===== src/rtl/dht11_bcd_fmt_if.sv =====
// Result handshake bundle between the DHT11 BCD formatter and its consumer.
// master drives samples and ready; slave is the formatter.
interface dht11_bcd_fmt_if;
   logic [31:0] in_data;
   logic        in_stb;
   logic        out_ready;
   logic        out_valid;
   logic [11:0] hum_int_bcd;
   logic [11:0] hum_dec_bcd;
   logic [11:0] temp_int_bcd;
   logic [11:0] temp_dec_bcd;
   logic        dec_err;
   logic        busy;
   logic        overrun;
   logic        stale;

   modport master (
      output in_data, in_stb, out_ready,
      input  out_valid, hum_int_bcd, hum_dec_bcd, temp_int_bcd, temp_dec_bcd,
      input  dec_err, busy, overrun, stale
   );

   modport slave (
      input  in_data, in_stb, out_ready,
      output out_valid, hum_int_bcd, hum_dec_bcd, temp_int_bcd, temp_dec_bcd,
      output dec_err, busy, overrun, stale
   );
endinterface


===== src/rtl/dht11_bcd_fmt.sv =====
// Converts each DHT11 sample's four bytes to 3-digit BCD with one shared
// sequential double-dabble engine; 1-deep pending slot, stale-data timer.
module dht11_bcd_fmt #(
   parameter int unsigned STALE_CYCLES = 150_000_000,
   parameter bit          CHECK_DEC    = 1'b1
) (
   input logic            clk,
   input logic            rst_n,
   dht11_bcd_fmt_if.slave bus
);

   localparam int unsigned StaleW = $clog2(STALE_CYCLES + 1);
   localparam logic [StaleW-1:0] StaleMax = StaleW'(STALE_CYCLES);

   typedef enum logic [1:0] {StIdle, StShift, StStore, StOut} state_e;

   state_e      state_q, state_d;
   logic [31:0] work_q, work_d;
   logic [11:0] acc_q, acc_d;
   logic [2:0]  bit_cnt_q, bit_cnt_d;
   logic [1:0]  byte_idx_q, byte_idx_d;
   logic [11:0] hum_int_sh_q, hum_int_sh_d;
   logic [11:0] hum_dec_sh_q, hum_dec_sh_d;
   logic [11:0] temp_int_sh_q, temp_int_sh_d;
   logic [31:0] pend_q, pend_d;
   logic        pend_full_q, pend_full_d;
   logic        out_valid_q, out_valid_d;
   logic [11:0] hum_int_q, hum_int_d;
   logic [11:0] hum_dec_q, hum_dec_d;
   logic [11:0] temp_int_q, temp_int_d;
   logic [11:0] temp_dec_q, temp_dec_d;
   logic        dec_err_q, dec_err_d;
   logic        overrun_q, overrun_d;
   logic [StaleW-1:0] stale_cnt_q, stale_cnt_d;

   logic [11:0] acc_adj;
   logic        start;
   logic [31:0] start_word;
   logic        handshake;

   function automatic logic [11:0] add3(input logic [11:0] v);
      logic [11:0] r;
      for (int i = 0; i < 3; i++) begin
         r[i*4 +: 4] = (v[i*4 +: 4] >= 4'd5) ? v[i*4 +: 4] + 4'd3 : v[i*4 +: 4];
      end
      return r;
   endfunction

   assign acc_adj   = add3(acc_q);
   assign handshake = (state_q == StOut) && bus.out_ready;

   always_comb begin
      state_d       = state_q;
      work_d        = work_q;
      acc_d         = acc_q;
      bit_cnt_d     = bit_cnt_q;
      byte_idx_d    = byte_idx_q;
      hum_int_sh_d  = hum_int_sh_q;
      hum_dec_sh_d  = hum_dec_sh_q;
      temp_int_sh_d = temp_int_sh_q;
      pend_d        = pend_q;
      pend_full_d   = pend_full_q;
      out_valid_d   = out_valid_q;
      hum_int_d     = hum_int_q;
      hum_dec_d     = hum_dec_q;
      temp_int_d    = temp_int_q;
      temp_dec_d    = temp_dec_q;
      dec_err_d     = dec_err_q;
      overrun_d     = 1'b0;
      stale_cnt_d   = stale_cnt_q;
      start         = 1'b0;
      start_word    = bus.in_data;

      unique case (state_q)
         StIdle: begin
            if (bus.in_stb) begin
               start      = 1'b1;
               start_word = bus.in_data;
            end
         end
         StShift: begin
            // Whole work word shifts, so the next byte is already on top at STORE.
            acc_d     = {acc_adj[10:0], work_q[31]};
            work_d    = {work_q[30:0], 1'b0};
            bit_cnt_d = bit_cnt_q + 3'd1;
            if (bit_cnt_q == 3'd7) state_d = StStore;
         end
         StStore: begin
            acc_d      = '0;
            bit_cnt_d  = '0;
            byte_idx_d = byte_idx_q + 2'd1;
            state_d    = StShift;
            unique case (byte_idx_q)
               2'd0: hum_int_sh_d  = acc_q;
               2'd1: hum_dec_sh_d  = acc_q;
               2'd2: temp_int_sh_d = acc_q;
               default: begin
                  // Last byte commits all four fields at once.
                  hum_int_d   = hum_int_sh_q;
                  hum_dec_d   = hum_dec_sh_q;
                  temp_int_d  = temp_int_sh_q;
                  temp_dec_d  = acc_q;
                  dec_err_d   = CHECK_DEC & ((|hum_dec_sh_q[11:4]) | (|acc_q[11:4]));
                  out_valid_d = 1'b1;
                  state_d     = StOut;
               end
            endcase
         end
         default: begin
            if (bus.out_ready) begin
               out_valid_d = 1'b0;
               if (pend_full_q) begin
                  start       = 1'b1;
                  start_word  = pend_q;
                  pend_full_d = 1'b0;
               end else if (bus.in_stb) begin
                  start      = 1'b1;
                  start_word = bus.in_data;
               end else begin
                  state_d = StIdle;
               end
            end
         end
      endcase

      if (start) begin
         state_d    = StShift;
         work_d     = start_word;
         acc_d      = '0;
         bit_cnt_d  = '0;
         byte_idx_d = '0;
      end

      // A strobe that is not started directly lands in the pending slot.
      if (bus.in_stb && (state_q != StIdle)) begin
         if (handshake) begin
            if (pend_full_q) begin
               pend_d      = bus.in_data;
               pend_full_d = 1'b1;
            end
         end else begin
            pend_d      = bus.in_data;
            pend_full_d = 1'b1;
            overrun_d   = pend_full_q;
         end
      end

      if (bus.in_stb) stale_cnt_d = '0;
      else if (stale_cnt_q != StaleMax) stale_cnt_d = stale_cnt_q + StaleW'(1);
   end

   always_ff @(posedge clk or negedge rst_n) begin
      if (!rst_n) begin
         state_q       <= StIdle;
         work_q        <= '0;
         acc_q         <= '0;
         bit_cnt_q     <= '0;
         byte_idx_q    <= '0;
         hum_int_sh_q  <= '0;
         hum_dec_sh_q  <= '0;
         temp_int_sh_q <= '0;
         pend_q        <= '0;
         pend_full_q   <= 1'b0;
         out_valid_q   <= 1'b0;
         hum_int_q     <= '0;
         hum_dec_q     <= '0;
         temp_int_q    <= '0;
         temp_dec_q    <= '0;
         dec_err_q     <= 1'b0;
         overrun_q     <= 1'b0;
         stale_cnt_q   <= '0;
      end else begin
         state_q       <= state_d;
         work_q        <= work_d;
         acc_q         <= acc_d;
         bit_cnt_q     <= bit_cnt_d;
         byte_idx_q    <= byte_idx_d;
         hum_int_sh_q  <= hum_int_sh_d;
         hum_dec_sh_q  <= hum_dec_sh_d;
         temp_int_sh_q <= temp_int_sh_d;
         pend_q        <= pend_d;
         pend_full_q   <= pend_full_d;
         out_valid_q   <= out_valid_d;
         hum_int_q     <= hum_int_d;
         hum_dec_q     <= hum_dec_d;
         temp_int_q    <= temp_int_d;
         temp_dec_q    <= temp_dec_d;
         dec_err_q     <= dec_err_d;
         overrun_q     <= overrun_d;
         stale_cnt_q   <= stale_cnt_d;
      end
   end

   assign bus.out_valid    = out_valid_q;
   assign bus.hum_int_bcd  = hum_int_q;
   assign bus.hum_dec_bcd  = hum_dec_q;
   assign bus.temp_int_bcd = temp_int_q;
   assign bus.temp_dec_bcd = temp_dec_q;
   assign bus.dec_err      = dec_err_q;
   assign bus.busy         = (state_q == StShift) || (state_q == StStore);
   assign bus.overrun      = overrun_q;
   assign bus.stale        = (stale_cnt_q == StaleMax);

endmodule


===== src/flat_wrapper.sv =====
// flat-port wrapper written by rule: the top's interface ports become plain ports
module dht11_bcd_fmt_flat 
#(
   parameter int unsigned STALE_CYCLES = 150_000_000,
   parameter bit          CHECK_DEC    = 1'b1
)
  (clk, rst_n, bus_in_data, bus_in_stb, bus_out_ready, bus_out_valid, bus_hum_int_bcd, bus_hum_dec_bcd, bus_temp_int_bcd, bus_temp_dec_bcd, bus_dec_err, bus_busy, bus_overrun, bus_stale);
  dht11_bcd_fmt_if bus_i ();
  input logic clk;
  input logic rst_n;
  input wire logic [$bits(bus_i.in_data)-1:0] bus_in_data;
  input wire logic [$bits(bus_i.in_stb)-1:0] bus_in_stb;
  input wire logic [$bits(bus_i.out_ready)-1:0] bus_out_ready;
  output wire logic [$bits(bus_i.out_valid)-1:0] bus_out_valid;
  output wire logic [$bits(bus_i.hum_int_bcd)-1:0] bus_hum_int_bcd;
  output wire logic [$bits(bus_i.hum_dec_bcd)-1:0] bus_hum_dec_bcd;
  output wire logic [$bits(bus_i.temp_int_bcd)-1:0] bus_temp_int_bcd;
  output wire logic [$bits(bus_i.temp_dec_bcd)-1:0] bus_temp_dec_bcd;
  output wire logic [$bits(bus_i.dec_err)-1:0] bus_dec_err;
  output wire logic [$bits(bus_i.busy)-1:0] bus_busy;
  output wire logic [$bits(bus_i.overrun)-1:0] bus_overrun;
  output wire logic [$bits(bus_i.stale)-1:0] bus_stale;
  assign bus_i.in_data = bus_in_data;
  assign bus_i.in_stb = bus_in_stb;
  assign bus_i.out_ready = bus_out_ready;
  assign bus_out_valid = bus_i.out_valid;
  assign bus_hum_int_bcd = bus_i.hum_int_bcd;
  assign bus_hum_dec_bcd = bus_i.hum_dec_bcd;
  assign bus_temp_int_bcd = bus_i.temp_int_bcd;
  assign bus_temp_dec_bcd = bus_i.temp_dec_bcd;
  assign bus_dec_err = bus_i.dec_err;
  assign bus_busy = bus_i.busy;
  assign bus_overrun = bus_i.overrun;
  assign bus_stale = bus_i.stale;
  dht11_bcd_fmt #(.STALE_CYCLES(STALE_CYCLES), .CHECK_DEC(CHECK_DEC)) u_core (.clk(clk), .rst_n(rst_n), .bus(bus_i));
endmodule

===== config.mk =====
export PLATFORM = ihp-sg13g2
export DESIGN_NAME = dht11_bcd_fmt_flat
export DESIGN_NICKNAME = d
export VERILOG_FILES = /design/src/rtl/dht11_bcd_fmt_if.sv /design/src/rtl/dht11_bcd_fmt.sv /design/src/flat_wrapper.sv
export SDC_FILE = /design/constraint.sdc
export NUM_CORES = 1
export LEC_CHECK = 0
export ABC_CLOCK_PERIOD_IN_PS = 3180
export BUFFER_PORTS_ARGS = -buffer_cell sg13g2_buf_2
export CORE_MARGIN = 35
export CORE_UTILIZATION = 55
export DETAILED_ROUTE_END_ITERATION = 10
export HOLD_SLACK_MARGIN = 0.08
export PLACE_DENSITY_LB_ADDON = 0.1
export SLEW_MARGIN = 20
export SYNTH_ARGS = -nofsm -noshare
export SYNTH_HDL_FRONTEND = slang
export SYNTH_SLANG_ARGS = --single-unit

===== constraint.sdc =====
create_clock -name clk -period 3.18 [get_ports clk]
set_input_delay 0.318 -clock clk [delete_from_list [all_inputs] [get_ports clk]]
set_output_delay 0.318 -clock clk [all_outputs]
set_load 0.02 [all_outputs]

# --- Word-level counts from Yosys, hierarchy flattened ---
# Cells that the tools add are included.
totals:
  register_bits: 199
  in_bits: 36
  output_inout_bits: 53
  word_cells: 108
classes:
  add_sub_neg: 6
  magnitude_cmp: 3
  n_eq_ne: 14
  mux: 39
  bitwise: 3
  reduce_logical: 25
ops:
  columns: ["op", "count"]
  rows:
  - ["$mux 32", 7]
  - ["$mux 28", 2]
  - ["$add 28x1->28 const B", 1]
  - ["$eq 28x28->1 const B", 1]
  - ["$ne 28x28->1 const B", 1]
  - ["$pmux 12 s2", 1]
  - ["$mux 2", 8]
  - ["$reduce_or 8->1", 2]
  - ["$ge 4x3->1 const B", 3]
  - ["$mux 1", 12]
  - ["$mux 12", 1]
  - ["$reduce_and 2->1", 5]
  - ["$reduce_bool 2->1", 5]
  - ["$add 4x2->4 const B", 2]
  - ["$mux 4", 2]
  - ["$eq 2x2->1 const B", 3]
  - ["$mux 3", 2]
  - ["$pmux 2 s3", 1]
  - ["$pmux 3 s2", 1]
  - ["$reduce_or 3->1", 2]
  - ["$reduce_and 5->1", 1]
  - ["$eq 2x1->1 const B", 2]
  - ["$logic_not 2->1", 2]
  - ["$ne 2x1->1 const B", 2]
  - ["17 further kinds", 21]

# --- Longest topological paths before layout ---
# Gate-level depths: netlist of run 1.
logic_depth:
  depth_word: 6
  depth_mapped: 8
  mapped_depth_nobuf: 4

# --- Worst setup path after synthesis of run 1 ---
# No wires, ideal clock.
synth_path:
  path_type: "register -> output"
  start: "reg u_core.stale_cnt_q[24]"
  end: "out bus_stale"
  arrival_ns: 0.908
  t_required_ns: 2.862
  slack_ns: 1.954
  stages_incl_launch_ff: 5
  path_buffers: 1
  path_cell_list: "dfrbpq_1 > buf_1 > nor4_1 > nand4_1 > nor4_1"
synth_between:
  elab_chain_len: 1
synth_lines:
  columns: ["item", "line", "source"]
  rows:
  - ["from (decl)", "dht11_bcd_fmt.sv:34", "logic [StaleW-1:0] stale_cnt_q, stale_cnt_d;"]
  - ["from (signal assigned)", "dht11_bcd_fmt.sv:190", "stale_cnt_q <= stale_cnt_d;"]
  - ["$eq 28x28->1", "dht11_bcd_fmt.sv:202", "assign bus.stale = (stale_cnt_q == StaleMax);"]
  - ["to (decl)", "flat_wrapper.sv:22", "output wire logic [$bits(bus_i.stale)-1:0] bus_stale;"]
# Every way passes these cells.

# --- Worst setup path in the final report of run 1 ---
layout_path:
  start: "reg u_core.state_q[1]"
  end: "reg u_core.work_q[2]"
layout_between:
  elab_chain_len: 4
  elab_cells_between_ends: 9
layout_lines:
  columns: ["item", "line", "source"]
  rows:
  - ["from (decl)", "dht11_bcd_fmt.sv:17", "state_e state_q, state_d;"]
  - ["from (signal assigned)", "dht11_bcd_fmt.sv:154", "state_q <= StIdle;"]
  - ["from (signal assigned)", "dht11_bcd_fmt.sv:173", "state_q <= state_d;"]
  - ["$eq 2x2->1 (tied with other cells)", "dht11_bcd_fmt.sv:74", "unique case (state_q)"]
  - ["$reduce_or 2->1 (no source line) / $reduce_or 3->1 (equally long branches)", null, null]
  - ["$pmux 1 s2 / $mux 32 (equally long branches)", null, null]
  - ["$mux 32 / $reduce_bool 2->1 (equally long branches)", null, null]
  - ["to (signal assigned)", "dht11_bcd_fmt.sv:174", "work_q <= work_d;"]
  - ["to (decl)", "dht11_bcd_fmt.sv:18", "logic [31:0] work_q, work_d;"]
# Parallel ways exist; a longest one is shown, timed or not.
# A chain may end at the register's enable or synchronous reset.

==> results of run 1 <==
==> through the flow <==
stage                     setup WS, ps  area, sq um  hold WS, ps
after floorplan                   1950        16700          272
after global placement            1450        17400          288
final                             1340        19000          147
after CTS                         1330        19000          122
after detailed placement          1330        17400          298
after global routing              1200        19000          118
==> flip-flops by register name, summed over array words and instances, names as in the netlist, 2 cells and up <==
register / count
u_core.bus.hum_dec_bcd: 12
u_core.state_q: 2
u_core.temp_int_sh_q: 12
u_core.pend_q: 32
u_core.hum_dec_sh_q: 12
u_core.byte_idx_q: 2
u_core.work_q: 32
u_core.stale_cnt_q: 28
u_core.bus.temp_int_bcd: 12
u_core.hum_int_sh_q: 12
u_core.bus.temp_dec_bcd: 12
u_core.bus.hum_int_bcd: 12
u_core.acc_q: 12
u_core.bit_cnt_q: 3
==> cell families (layout without fill, tap and decap cells) <==
logic type	after synthesis	in the layout	synth area share (%)
flops	199	199	58.4
simple gates	177	177	9.74
mux	169	169	18.4
compound gates	115	115	6.96
buf+inv	103	265	5.36
xor+xnor	14	14	1.22
==> cell type report <==
cell class | instances | area (sq um)
multi-input cells | 475 | 6060
clock buffers | 49 | 1500
fillers | 1383 | 10600
inverters | 35 | 192
repair buffers | 174 | 1420
clock inverters | 7 | 38.1
flip-flops and latches | 199 | 9750
==> power groups by stage <==
stage                     sequential [mW]  combinational, mW  clock, mW
after detailed placement             4.29               1.04          0
after global placement               4.27               1.00          0
after CTS                            4.26               1.05       2.27
after floorplan                      4.19              0.855          0
final                                4.26               1.04       2.24
after global routing                 4.30               1.15       2.37
==> worst paths after layout <==
path / start / to / depth (start not counted)
min in group asynchronous: rst_n / u_core.pend_q[25] / 2
setup / recovery: u_core.state_q[1] / u_core.work_q[2] / 8
hold / removal: bus_in_data[23] / u_core.pend_q[23] / 2
hold reg to reg: u_core.bit_cnt_q[2] / u_core.bit_cnt_q[2] / 1
max in group asynchronous: rst_n / u_core.hum_int_sh_q[5] / 4
setup reg to reg: u_core.state_q[1] / u_core.work_q[2] / 8
==> worst register-to-register path, stage by stage, from the launching register on <==
cell and delay [ps]:
sg13g2_dfrbpq_1 200, sg13g2_buf_1 150, sg13g2_buf_1 180, sg13g2_nand3_1 240
sg13g2_or2_1 280, sg13g2_buf_1 180, sg13g2_buf_1 210, sg13g2_mux2_1 170
sg13g2_mux2_1 120
==> synthesized netlist by cell type (4+ instances only) <==
library cell     number  share of area [%]
sg13g2_and2_1         8               0.43
sg13g2_or3_1          6               0.46
sg13g2_mux2_1       169                 18
sg13g2_or4_1          6               0.52
sg13g2_and4_1         4               0.35
sg13g2_nand3b_1       4               0.30
sg13g2_nor3_1         7               0.38
sg13g2_nand3_1       18               0.98
sg13g2_buf_1         25                1.1
sg13g2_nor2b_1        4               0.22
sg13g2_nor4_1         7               0.46
sg13g2_nand2b_1       9               0.49
sg13g2_xor2_1         8               0.70
sg13g2_a22oi_1        6               0.39
sg13g2_a21o_1        30                2.3
sg13g2_xnor2_1        6               0.52
sg13g2_or2_1          4               0.22
sg13g2_dfrbpq_1     199                 58
sg13g2_buf_4          8               0.70
sg13g2_nor2_1        33                1.4
sg13g2_inv_1         34                1.1
sg13g2_nand2_1       45                2.0
sg13g2_buf_8          6               0.85
sg13g2_nand4_1       15               0.98
sg13g2_buf_2         29                1.6
sg13g2_and3_1         5               0.38
sg13g2_a21oi_1       24                1.3
sg13g2_o21ai_1       55                3.0
==> layer usage <==
layer | part of all wire [%] | wire (um) | GRT usage [%] | vias up
Metal5 | 0 | 0 | 0 | -
Metal1 | - | - | - | 3170
Metal3 | 45 | 12600 | 10.1 | 70
Metal4 | 1.7 | 475 | 0 | 0
Metal2 | 53 | 14800 | 15.2 | 2776
==> metrics.md, run 1 <==
| Metric | Value |
|---|---|
| Largest net degree at the start of global routing | `17` |
| Post-CTS clock slew at the launch and capture registers of the worst setup and hold paths | `30 ps` |
| Post-CTS setup buffer count | `0` |
| Maximum clock insertion buffer count | `3` |
| Proportion of synthesized chip area in sequential cells | `58.4%` |
| Number of max-cap violations | `0` |
| Number of slew-limit violations in the final report | `0` |
| Slowest cell on the critical path | `sg13g2_or2_1` |
| R2R Setup Slk | `1340 ps` |
| Setup tns final | `0 ps` |
| Leakage power summed over all cells | `796 nW` |
| Num CTS Buffers | `49` |
| Port bufs | `88` |
| DRC violation total after the first TritonRoute iteration | `303` |
| Mapped Nets | `813` |
| Actual transition at the worst max-transition pin | `651 ps` |
| Number of tap instances | `0` |
| Cell-by-cell listing of the critical path | `buf_1 > buf_1 > nand3_1 > or2_1 > buf_1 > buf_1 > mux2_1 > mux2_1` |
| GRT Util Overall | `6.21%` |
| Internal power | `6.07 mW` |
| Unique masters post-synth | `31` |
| Clock Skews | `7.37 ps` |
| Utilization after layout | `64.2%` |
| Unrepaired setup endpoints after global routing | `no` |
| Peak VDD IR | `8.11 mV` |
| Die Ht | `244 um` |
| #FFs+latches synth | `199` |
| Worst EP arrival | `2090 ps` |
| Chip Width | `244 um` |
| Mean Syn Cell Area | `21.5 sq um` |
| Net switching share of the total power | `19.4%` |
| Total instance count after detailed placement | `883` |
| Max-fanout violation count | `1` |
| Total Nets Final | `970` |
| TritonCTS clock tree | `built` |
| CP required | `3430 ps` |
| Overall power after layout | `7.53 mW` |
| Yosys Warn Count | `1` |
| Count of final setup violators | `0` |
| NetSw | `1.46 mW` |
| Worst Path Class, Setup | `flip-flop to flip-flop` |
| Number of H-tree branching levels | `5` |
| Detailed-router iteration count before antenna repair | `4` |
| Netlist area before placement | `16,700 sq um` |
| # hold bufs at CTS | `0` |
| Antenna Cells | `0` |
| Power share of the combinational group | `13.8%` |
| CTS Root Buffer Type | `sg13g2_buf_8` |
| Vias | `6,016` |
| Fin crit share | `57.8%` |
| Post-CTS resize count | `0` |
| Wire per inst | `29.7 um` |
| Violated checks | `fanout limit` |
| Outcome | `finished, violations left` |
| Via count of the first global-routing pass | `6,482` |
| Overall die area | `59,700 sq um` |
| Number of nets with antenna violations after detailed routing | `0` |
| Most common library cell in the layout ignoring fill and taps | `sg13g2_dfrbpq_1` |
| Reg power frac | `56.5%` |
| Sum of routed wire length over all layers | `27,900 um` |
| First-pass GRT wire length | `43,600 um` |
| Power per cell area | `397 nW/um^2` |
| Fraction of power consumed by the clock network | `29.7%` |
| Cell type with the highest occurrence count on the critical path | `sg13g2_buf_1` |
| Residual DRC | `0` |
| Count of mapped cells out of synthesis | `777` |
| Area inside the core boundary | `29,600 sq um` |
| Buffering stage count on the worst path with inverters included | `4` |
| Share of cells above drive strength 1 | `15.0%` |
| Detailed-route vias per instance | `6.41` |
| Later-pin clock latency in the skew report | `370 ps` |
| Final Critical Period | `1840 ps` |
| Routability congestion estimate | `0.515` |
| Achievable clock frequency | `0.544 GHz` |
| Total gr overflow | `0` |
| Site row count | `45` |
| Max Fanout on Critical Path | `8` |
| Most common flop cell mapped by yosys | `sg13g2_dfrbpq_1` |
| Final Hold Viols | `0` |
| Slowest cell delay on critical path | `280 ps` |
| Leading cell types in the layout, fill and taps excluded | `sg13g2_dfrbpq_1 (199), sg13g2_mux2_1 (169), sg13g2_buf_2 (89), sg13g2_buf_1 (85), sg13g2_o21ai_1 (55)` |
| Worst Setup End Kind | `flip-flop` |
| Area growth syn-to-layout | `13.6%` |
| Total half-perimeter wirelength after legalization and detailed placement | `20,900 um` |
| Initial Utilization | `56.5%` |
| Sinks on Clock Net | `199` |
| Number of antenna violations at the first check in global routing | `0` |
| Startpoint Class | `flip-flop` |
| Number of top-level pins | `89` |
| Min-Delay Path Class | `input pin to flip-flop` |
| Count of non-filler cells in the finished layout | `939` |
| Kind of cell with the highest combined delay on the critical path | `buffers and inverters` |
| Relative max-transition margin | `74.0%` |
Power figures use the tool's default switching activity.
==> inputs of run 2 (changes only) <==
ABC_CLOCK_PERIOD_IN_PS = 1900   (was 3180)
clock period = 1.9 ns   (was 3.18 ns; I/O delays follow)
==> run 2 against run 1 <==
The flow still finishes with violations (fanout limit). Clock skew fell by 1.1 ps. Wire length rose by 2.8%. Core utilization rose by 2.1 points. Setup slack got worse by 1000 ps. Sequential share of layout area fell by 1.7 points. Worst hold slack got worse by 13 ps. First-iteration DRC count fell by 0.33%. Die area did not move. Critical path type unchanged.
==> metrics.md, run 2 (synthesis gave the netlist of run 1 again) <==
| Metric | Value |
|---|---|
| Wire per inst | `29.3 um (-1.4%)` |
| Residual DRC | `0 (unchanged)` |
| Fin crit share | `84.4% (+27 points)` |
| Most common library cell in the layout ignoring fill and taps | `sg13g2_dfrbpq_1` |
| Outcome | `finished, violations left` |
| Routability congestion estimate | `0.517 (+0.43%)` |
| Largest registers | `u_core.pend_q (32), u_core.work_q (32), u_core.stale_cnt_q (28)` |
| Vias | `6,177 (+2.7%)` |
| Post-CTS resize count | `0 (unchanged)` |
| FF-to-FF path depth | `6 (-2)` |
| Total Nets Final | `1,010 (+4.1%)` |
| Actual transition at the worst max-transition pin | `401 ps (-251 ps)` |
| Detailed-router iteration count before antenna repair | `4 (unchanged)` |
| Footprint of the multi-input gates | `6060 sq um (unchanged)` |
| Die Ht | `244 um (unchanged)` |
| Via count of the first global-routing pass | `6,623 (+2.2%)` |
| Setup tns final | `0 ps (unchanged)` |
| Final Hold Viols | `0 (unchanged)` |
| Later-pin clock latency in the skew report | `370 ps (about the same)` |
| Total gr overflow | `0 (unchanged)` |
| CP required | `2150 ps (-1280 ps)` |
| Max-fanout violation count | `1 (unchanged)` |
| Share of cells above drive strength 1 | `15.5% (+0.51 points)` |
| Power per cell area | `650 nW/um^2 (+64%)` |
| Leakage power summed over all cells | `777 nW (-2.3%)` |
| Achievable clock frequency | `0.624 GHz (+15%)` |
| Peak VDD IR | `11.0 mV (+36%)` |
| Unrepaired setup endpoints after global routing | `no` |
| Number of H-tree branching levels | `5 (unchanged)` |
| Sum of routed wire length over all layers | `28,700 um (+2.8%)` |
| Min-Delay Path Class | `input pin to flip-flop` |
| Number of fill cells | `1,326 (-4.1%)` |
| Startpoint Class | `flip-flop` |
| Largest net degree at the start of global routing | `17 (unchanged)` |
| Port bufs | `88 (unchanged)` |
| Num CTS Buffers | `49 (unchanged)` |
| Sinks on Clock Net | `199 (unchanged)` |
| Maximum clock insertion buffer count | `3 (unchanged)` |
| Area inside the core boundary | `29,600 sq um (unchanged)` |
| Site row count | `45 (unchanged)` |
| Leading cell types in the layout, fill and taps excluded | `sg13g2_dfrbpq_1 (199), sg13g2_mux2_1 (169), sg13g2_buf_2 (96), sg13g2_buf_1 (82), sg13g2_o21ai_1 (55)` |
| Count of non-filler cells in the finished layout | `979 (+4.3%)` |
| Chip Width | `244 um (unchanged)` |
| Max Fanout on Critical Path | `8 (unchanged)` |
| Detailed-route vias per instance | `6.31 (-1.5%)` |
| Number of antenna violations at the first check in global routing | `0 (unchanged)` |
| Worst Setup End Kind | `flip-flop` |
| Violated checks | `fanout limit` |
| First-pass GRT wire length | `44,400 um (+1.9%)` |
| Total half-perimeter wirelength after legalization and detailed placement | `21,300 um (+1.7%)` |
| Number of nets with antenna violations after detailed routing | `0 (unchanged)` |
| Number of max-cap violations | `0 (unchanged)` |
| Clock Skews | `6.30 ps (-1.07 ps)` |
| Number of tap instances | `0 (unchanged)` |
| Number of cells on the worst hold path | `4 (+2)` |
| TritonCTS clock tree | `built` |
| Number of slew-limit violations in the final report | `0 (unchanged)` |
| Worst EP arrival | `1860 ps (-230 ps)` |
| Number of top-level pins | `89 (unchanged)` |
| Register Area | `9750 sq um (unchanged)` |
| Minimum hold slack | `134 ps (-13.2 ps)` |
| GRT Util Overall | `6.33% (+0.13 points)` |
| Overall die area | `59,700 sq um (unchanged)` |
| Final Critical Period | `1600 ps (-236 ps)` |
| Antenna Cells | `0 (unchanged)` |
| Total instance count after detailed placement | `891 (+0.91%)` |
| Count of final setup violators | `0 (unchanged)` |
| Post-CTS clock slew at the launch and capture registers of the worst setup and hold paths | `30 ps (about the same)` |
| Area growth syn-to-layout | `17.3%` |
| DRC violation total after the first TritonRoute iteration | `302 (-0.33%)` |
| CTS Root Buffer Type | `sg13g2_buf_8` |
| Worst Path Class, Setup | `flip-flop to flip-flop` |
| Relative max-transition margin | `84.0% (+10 points)` |
| Initial Utilization | `56.5% (unchanged)` |
-- run 2: cell count changes in the layout (fill, tap and decap cells not counted) --
cell	change
sg13g2_buf_8	+1
sg13g2_buf_2	+7
sg13g2_buf_4	+3
sg13g2_buf_1	-3
sg13g2_dlygate4sd3_1	+32
-- run 2: power by group --
part / internal, mW / total [mW] / switching [mW]
combinational: 0.945 / 1.83 / 0.884
sequential: 6.78 / 7.14 / 0.356
clock: 2.51 / 3.76 / 1.25
total: 10.2 / 12.7 / 2.49
-- run 2: final cells by class --
class                      count  share of cell area (%)
clock inverter                 7                   0.194
timing repair buffer         214                    10.5
clock buffer                  49                    7.67
inverter                      35                   0.981
multi-input combinational    475                    30.9
sequential                   199                    49.7
-- run 2: critical path, stage by stage, from the launching register on --
cell	delay [ps]
sg13g2_dfrbpq_1	210
sg13g2_buf_1	180
sg13g2_nand3_1	280
sg13g2_or2_1	280
sg13g2_buf_1	240
sg13g2_mux2_1	180
sg13g2_mux2_1	110
-- run 2: per-stage QoR --
| stage | power [mW] | area [sq um] | util (%) | setup slack (ps) |
|---|---|---|---|---|
| final | 12.7 | 19600 | 66.3 | 297 |
| after global placement | 8.88 | 17500 | 59.3 | 432 |
| after global routing | 13.2 | 19600 | 66.3 | 174 |
| after floorplan | 8.44 | 16700 | - | 770 |
| after CTS | 12.8 | 19600 | 66.3 | 295 |
| after detailed placement | 8.97 | 17500 | 59.3 | 326 |
-- run 2: what timing repair did --
action | CTS | global route
hold buffers | 32 | 0
setup buffers | 0 | 0
hold endpoints to repair | 32 | 0
-- run 2: path summary, 6_finish.rpt --
| kind | from | endpoint | slack (ps) |
|---|---|---|---|
| worst max-delay path | u_core.state_q[0] | u_core.work_q[4] | 300 |
| worst min-delay path | bus_out_ready | u_core.state_q[1] | 130 |
| worst max register to register | u_core.state_q[0] | u_core.work_q[4] | 300 |
| worst min register to register | u_core.bus.hum_int_bcd[1] | u_core.bus.hum_int_bcd[1] | 310 |
| max in group asynchronous | rst_n | u_core.pend_q[1] | 1130 |
| min in group asynchronous | rst_n | u_core.stale_cnt_q[4] | 260 |
-- run 2: per-layer routing --
layer	GRT usage, %	vias up	share of wire [%]	wire length (um)
Metal3	10.1	69	44	12600
Metal5	0	-	0	0
Metal1	-	3251	-	-
Metal2	15.7	2857	55	15600
Metal4	0.124	0	1.3	383
==> inputs of run 3 (changes only) <==
ABC_CLOCK_PERIOD_IN_PS = 1450   (was 1900)
CORE_UTILIZATION = 53   (was 55)
clock period = 1.45 ns   (was 1.9 ns; I/O delays follow)
==> run 3 against run 2 <==
The run still ends with fanout limit unresolved. Count of clock-buffer cells in the layout unchanged. Sequential cell count unchanged. Power up 31%. Sequential power up 31%. Final cell count up 2.2%. Die area rose by 2.7%. Combinational power rose by 33%.
==> metrics.md, run 3 (synthesis gave the netlist of run 1 again) <==
| Metric | Value |
|---|---|
| Worst Setup End Kind | `output pin` |
| Area of placed instances | `17,700 sq um (+0.86%)` |
| Wire per inst | `29.1 um (-0.40%)` |
| Clock Skews | `17.4 ps (+11.1 ps)` |
| Detailed-route vias per instance | `6.26 (-0.80%)` |
| Reg2Reg Capture Point | `u_core.pend_q[20]` |
| Metal3 WL | `13,200 um (+4.4%)` |
| Routability congestion estimate | `0.512 (-1.1%)` |
| Detailed-router iteration count before antenna repair | `4 (unchanged)` |
| Total Nets Final | `1,032 (+2.2%)` |
| Count of non-filler cells in the finished layout | `1,001 (+2.2%)` |
| Total instance count after detailed placement | `902 (+1.2%)` |
| Final Hold Viols | `0 (unchanged)` |
| Actual transition at the worst max-transition pin | `310 ps (-90.5 ps)` |
| Total gr overflow | `0 (unchanged)` |
| TritonCTS clock tree | `built` |
| Residual DRC | `0 (unchanged)` |
| Startpoint Class | `flip-flop` |
| Via count of the first global-routing pass | `6,738 (+1.7%)` |
| Port bufs | `88 (unchanged)` |
| Largest registers | `u_core.pend_q (32), u_core.work_q (32), u_core.stale_cnt_q (28)` |
| Initial Utilization | `54.2% (-2.3 points)` |
| Worst EP arrival | `1260 ps (-600 ps)` |
| Number of tap instances | `0 (unchanged)` |
| DRC violation total after the first TritonRoute iteration | `259 (-14%)` |
| Vias | `6,265 (+1.4%)` |
| Relative max-transition margin | `87.6% (+3.6 points)` |
| Leakage power summed over all cells | `832 nW (+7.0%)` |
| Area inside the core boundary | `30,800 sq um (+4.2%)` |
| Area growth syn-to-layout | `19.1%` |
| Setup slack at placement | `124 ps (-203 ps)` |
| Post-route worst setup slack | `48.0 ps (-249 ps)` |
| Total half-perimeter wirelength after legalization and detailed placement | `22,200 um (+4.3%)` |
| Achievable clock frequency | `0.713 GHz` |
| Later-pin clock latency in the skew report | `380 ps (about the same)` |
| Fin crit share | `96.7%` |
| Count of final setup violators | `0 (unchanged)` |
| FF-to-FF path depth | `6 (unchanged)` |
| Leading cell types in the layout, fill and taps excluded | `sg13g2_dfrbpq_1 (192), sg13g2_mux2_1 (169), sg13g2_buf_2 (107), sg13g2_buf_1 (86), sg13g2_o21ai_1 (55)` |
| Unrepaired setup endpoints after global routing | `yes` |
| Peak VDD IR | `12.0 mV (+8.7%)` |
| Largest net degree at the start of global routing | `17 (unchanged)` |
| Final non-filler cell area | `19,900 sq um (+1.5%)` |
| Worst Path Class, Setup | `flip-flop to output pin` |
| Power per cell area | `840 nW/um^2 (+29%)` |
| Max Fanout on Critical Path | `4 (-4)` |
| Number of nets with antenna violations after detailed routing | `0 (unchanged)` |
| R2R Setup Slk | `130 ps (-170 ps)` |
| Site row count | `46 (+2.2%)` |
| Number of H-tree branching levels | `5 (unchanged)` |
| GRT Util Overall | `6.23% (-0.11 points)` |
| Maximum clock insertion buffer count | `3 (unchanged)` |
| Register Area | `9760 sq um (+0.13%)` |
| First-pass GRT wire length | `45,300 um (+2.0%)` |
| Chip Width | `248 um (+1.3%)` |
| Outcome | `finished, violations left` |
| Number of slew-limit violations in the final report | `0 (unchanged)` |
| Most common library cell in the layout ignoring fill and taps | `sg13g2_dfrbpq_1` |
| Share of cells above drive strength 1 | `17.9% (+2.4 points)` |
| Sum of routed wire length over all layers | `29,200 um (+1.8%)` |
| Footprint of the multi-input gates | `6090 sq um (+0.57%)` |
| Origin of the critical flop-to-flop path | `u_core.state_q[0]` |
| CP required | `1310 ps (-840 ps)` |
| Post-CTS clock slew at the launch and capture registers of the worst setup and hold paths | `30 ps (about the same)` |
| Utilization after layout | `64.6% (-1.7 points)` |
| CTS Root Buffer Type | `sg13g2_buf_8` |
| Number of top-level pins | `89 (unchanged)` |
| Violated checks | `fanout limit` |
| Number of fill cells | `1,446 (+9.0%)` |
| Die Ht | `248 um (+1.3%)` |
| Max-fanout violation count | `1 (unchanged)` |
| Sum of routed wire segments on Metal2 | `15,400 um (-1.5%)` |
| Number of max-cap violations | `0 (unchanged)` |
| Sinks on Clock Net | `199 (unchanged)` |
| Min-Delay Path Class | `input pin to async pin` |
| Total length of routed Metal4 wires | `583 um (+52%)` |
| Number of antenna violations at the first check in global routing | `0 (unchanged)` |
| Final Critical Period | `1400 ps` |
| Antenna Cells | `0 (unchanged)` |
| Minimum hold slack | `117 ps (-16.6 ps)` |
| Num CTS Buffers | `49 (unchanged)` |
| Overall die area | `61,300 sq um (+2.7%)` |
[run 3: changes by cell type in the layout (fill, tap and decap cells not counted), moves of 3 or more]
cell             delta
sg13g2_dfrbpq_1     -7
sg13g2_buf_2       +11
sg13g2_buf_1        +4
sg13g2_nor4_2       +3
sg13g2_nor4_1       -3
sg13g2_dfrbpq_2     +7
sg13g2_buf_4        +3
[run 3: how the worst max path moves through the flow]
stage | endpoint | cells after the start | start
2_1_floorplan | u_core.stale_cnt_q[19] | 8 | u_core.stale_cnt_q[1]
3_3_place_gp | u_core.pend_q[7] | 5 | u_core.state_q[0]
3_5_place_dp | u_core.pend_q[3] | 5 | u_core.state_q[0]
4_1_cts | bus_stale | 4 | u_core.stale_cnt_q[3]
5_1_grt | bus_stale | 4 | u_core.stale_cnt_q[4]
6_report | bus_stale | 4 | u_core.stale_cnt_q[4]
[run 3: metal layers]
layer   GRT usage, %  part of all wire (%)
Metal5             0                 0.027
Metal4        0.0487                   2.0
Metal3          10.1                    45
Metal2          15.2                    53
[run 3: final cells by class]
cell class | instances | share of cell area, %
Sequential cell | 199 | 49.1
Clock inverter | 7 | 0.191
Timing Repair Buffer | 236 | 11.6
Clock buffer | 49 | 7.56
Multi-Input combinational cell | 475 | 30.6
Inverter | 35 | 0.967
[run 3: power breakdown]
| part | total (mW) | switching [mW] | internal, mW |
|---|---|---|---|
| registers | 9.36 | 0.473 | 8.89 |
| clock network | 4.92 | 1.63 | 3.29 |
| logic | 2.43 | 1.16 | 1.26 |
[run 3: per-stage QoR]
| stage | setup TNS, ps | power (mW) |
|---|---|---|
| global route | -48.5 | 17.4 |
| finish | 0 | 16.7 |
| floorplan | 0 | 11.1 |
| global placement | 0 | 11.7 |
| detailed placement | 0 | 11.8 |
| CTS | 0 | 16.8 |
[run 3: timing repair]
item	4_1_cts	5_1_grt
endpoints found under the setup margin	1	7
pin swaps	3	5
setup buffers	0	9
endpoints found under the hold margin	62	0
hold buffers	34	0
resized for setup	5	7
[run 3: critical path, cell delays in order (launching register included)]
cell and delay, ps:
sg13g2_dfrbpq_2 200, sg13g2_nor4_2 160, sg13g2_nand4_1 160, sg13g2_nor4_2 210
sg13g2_buf_2 160
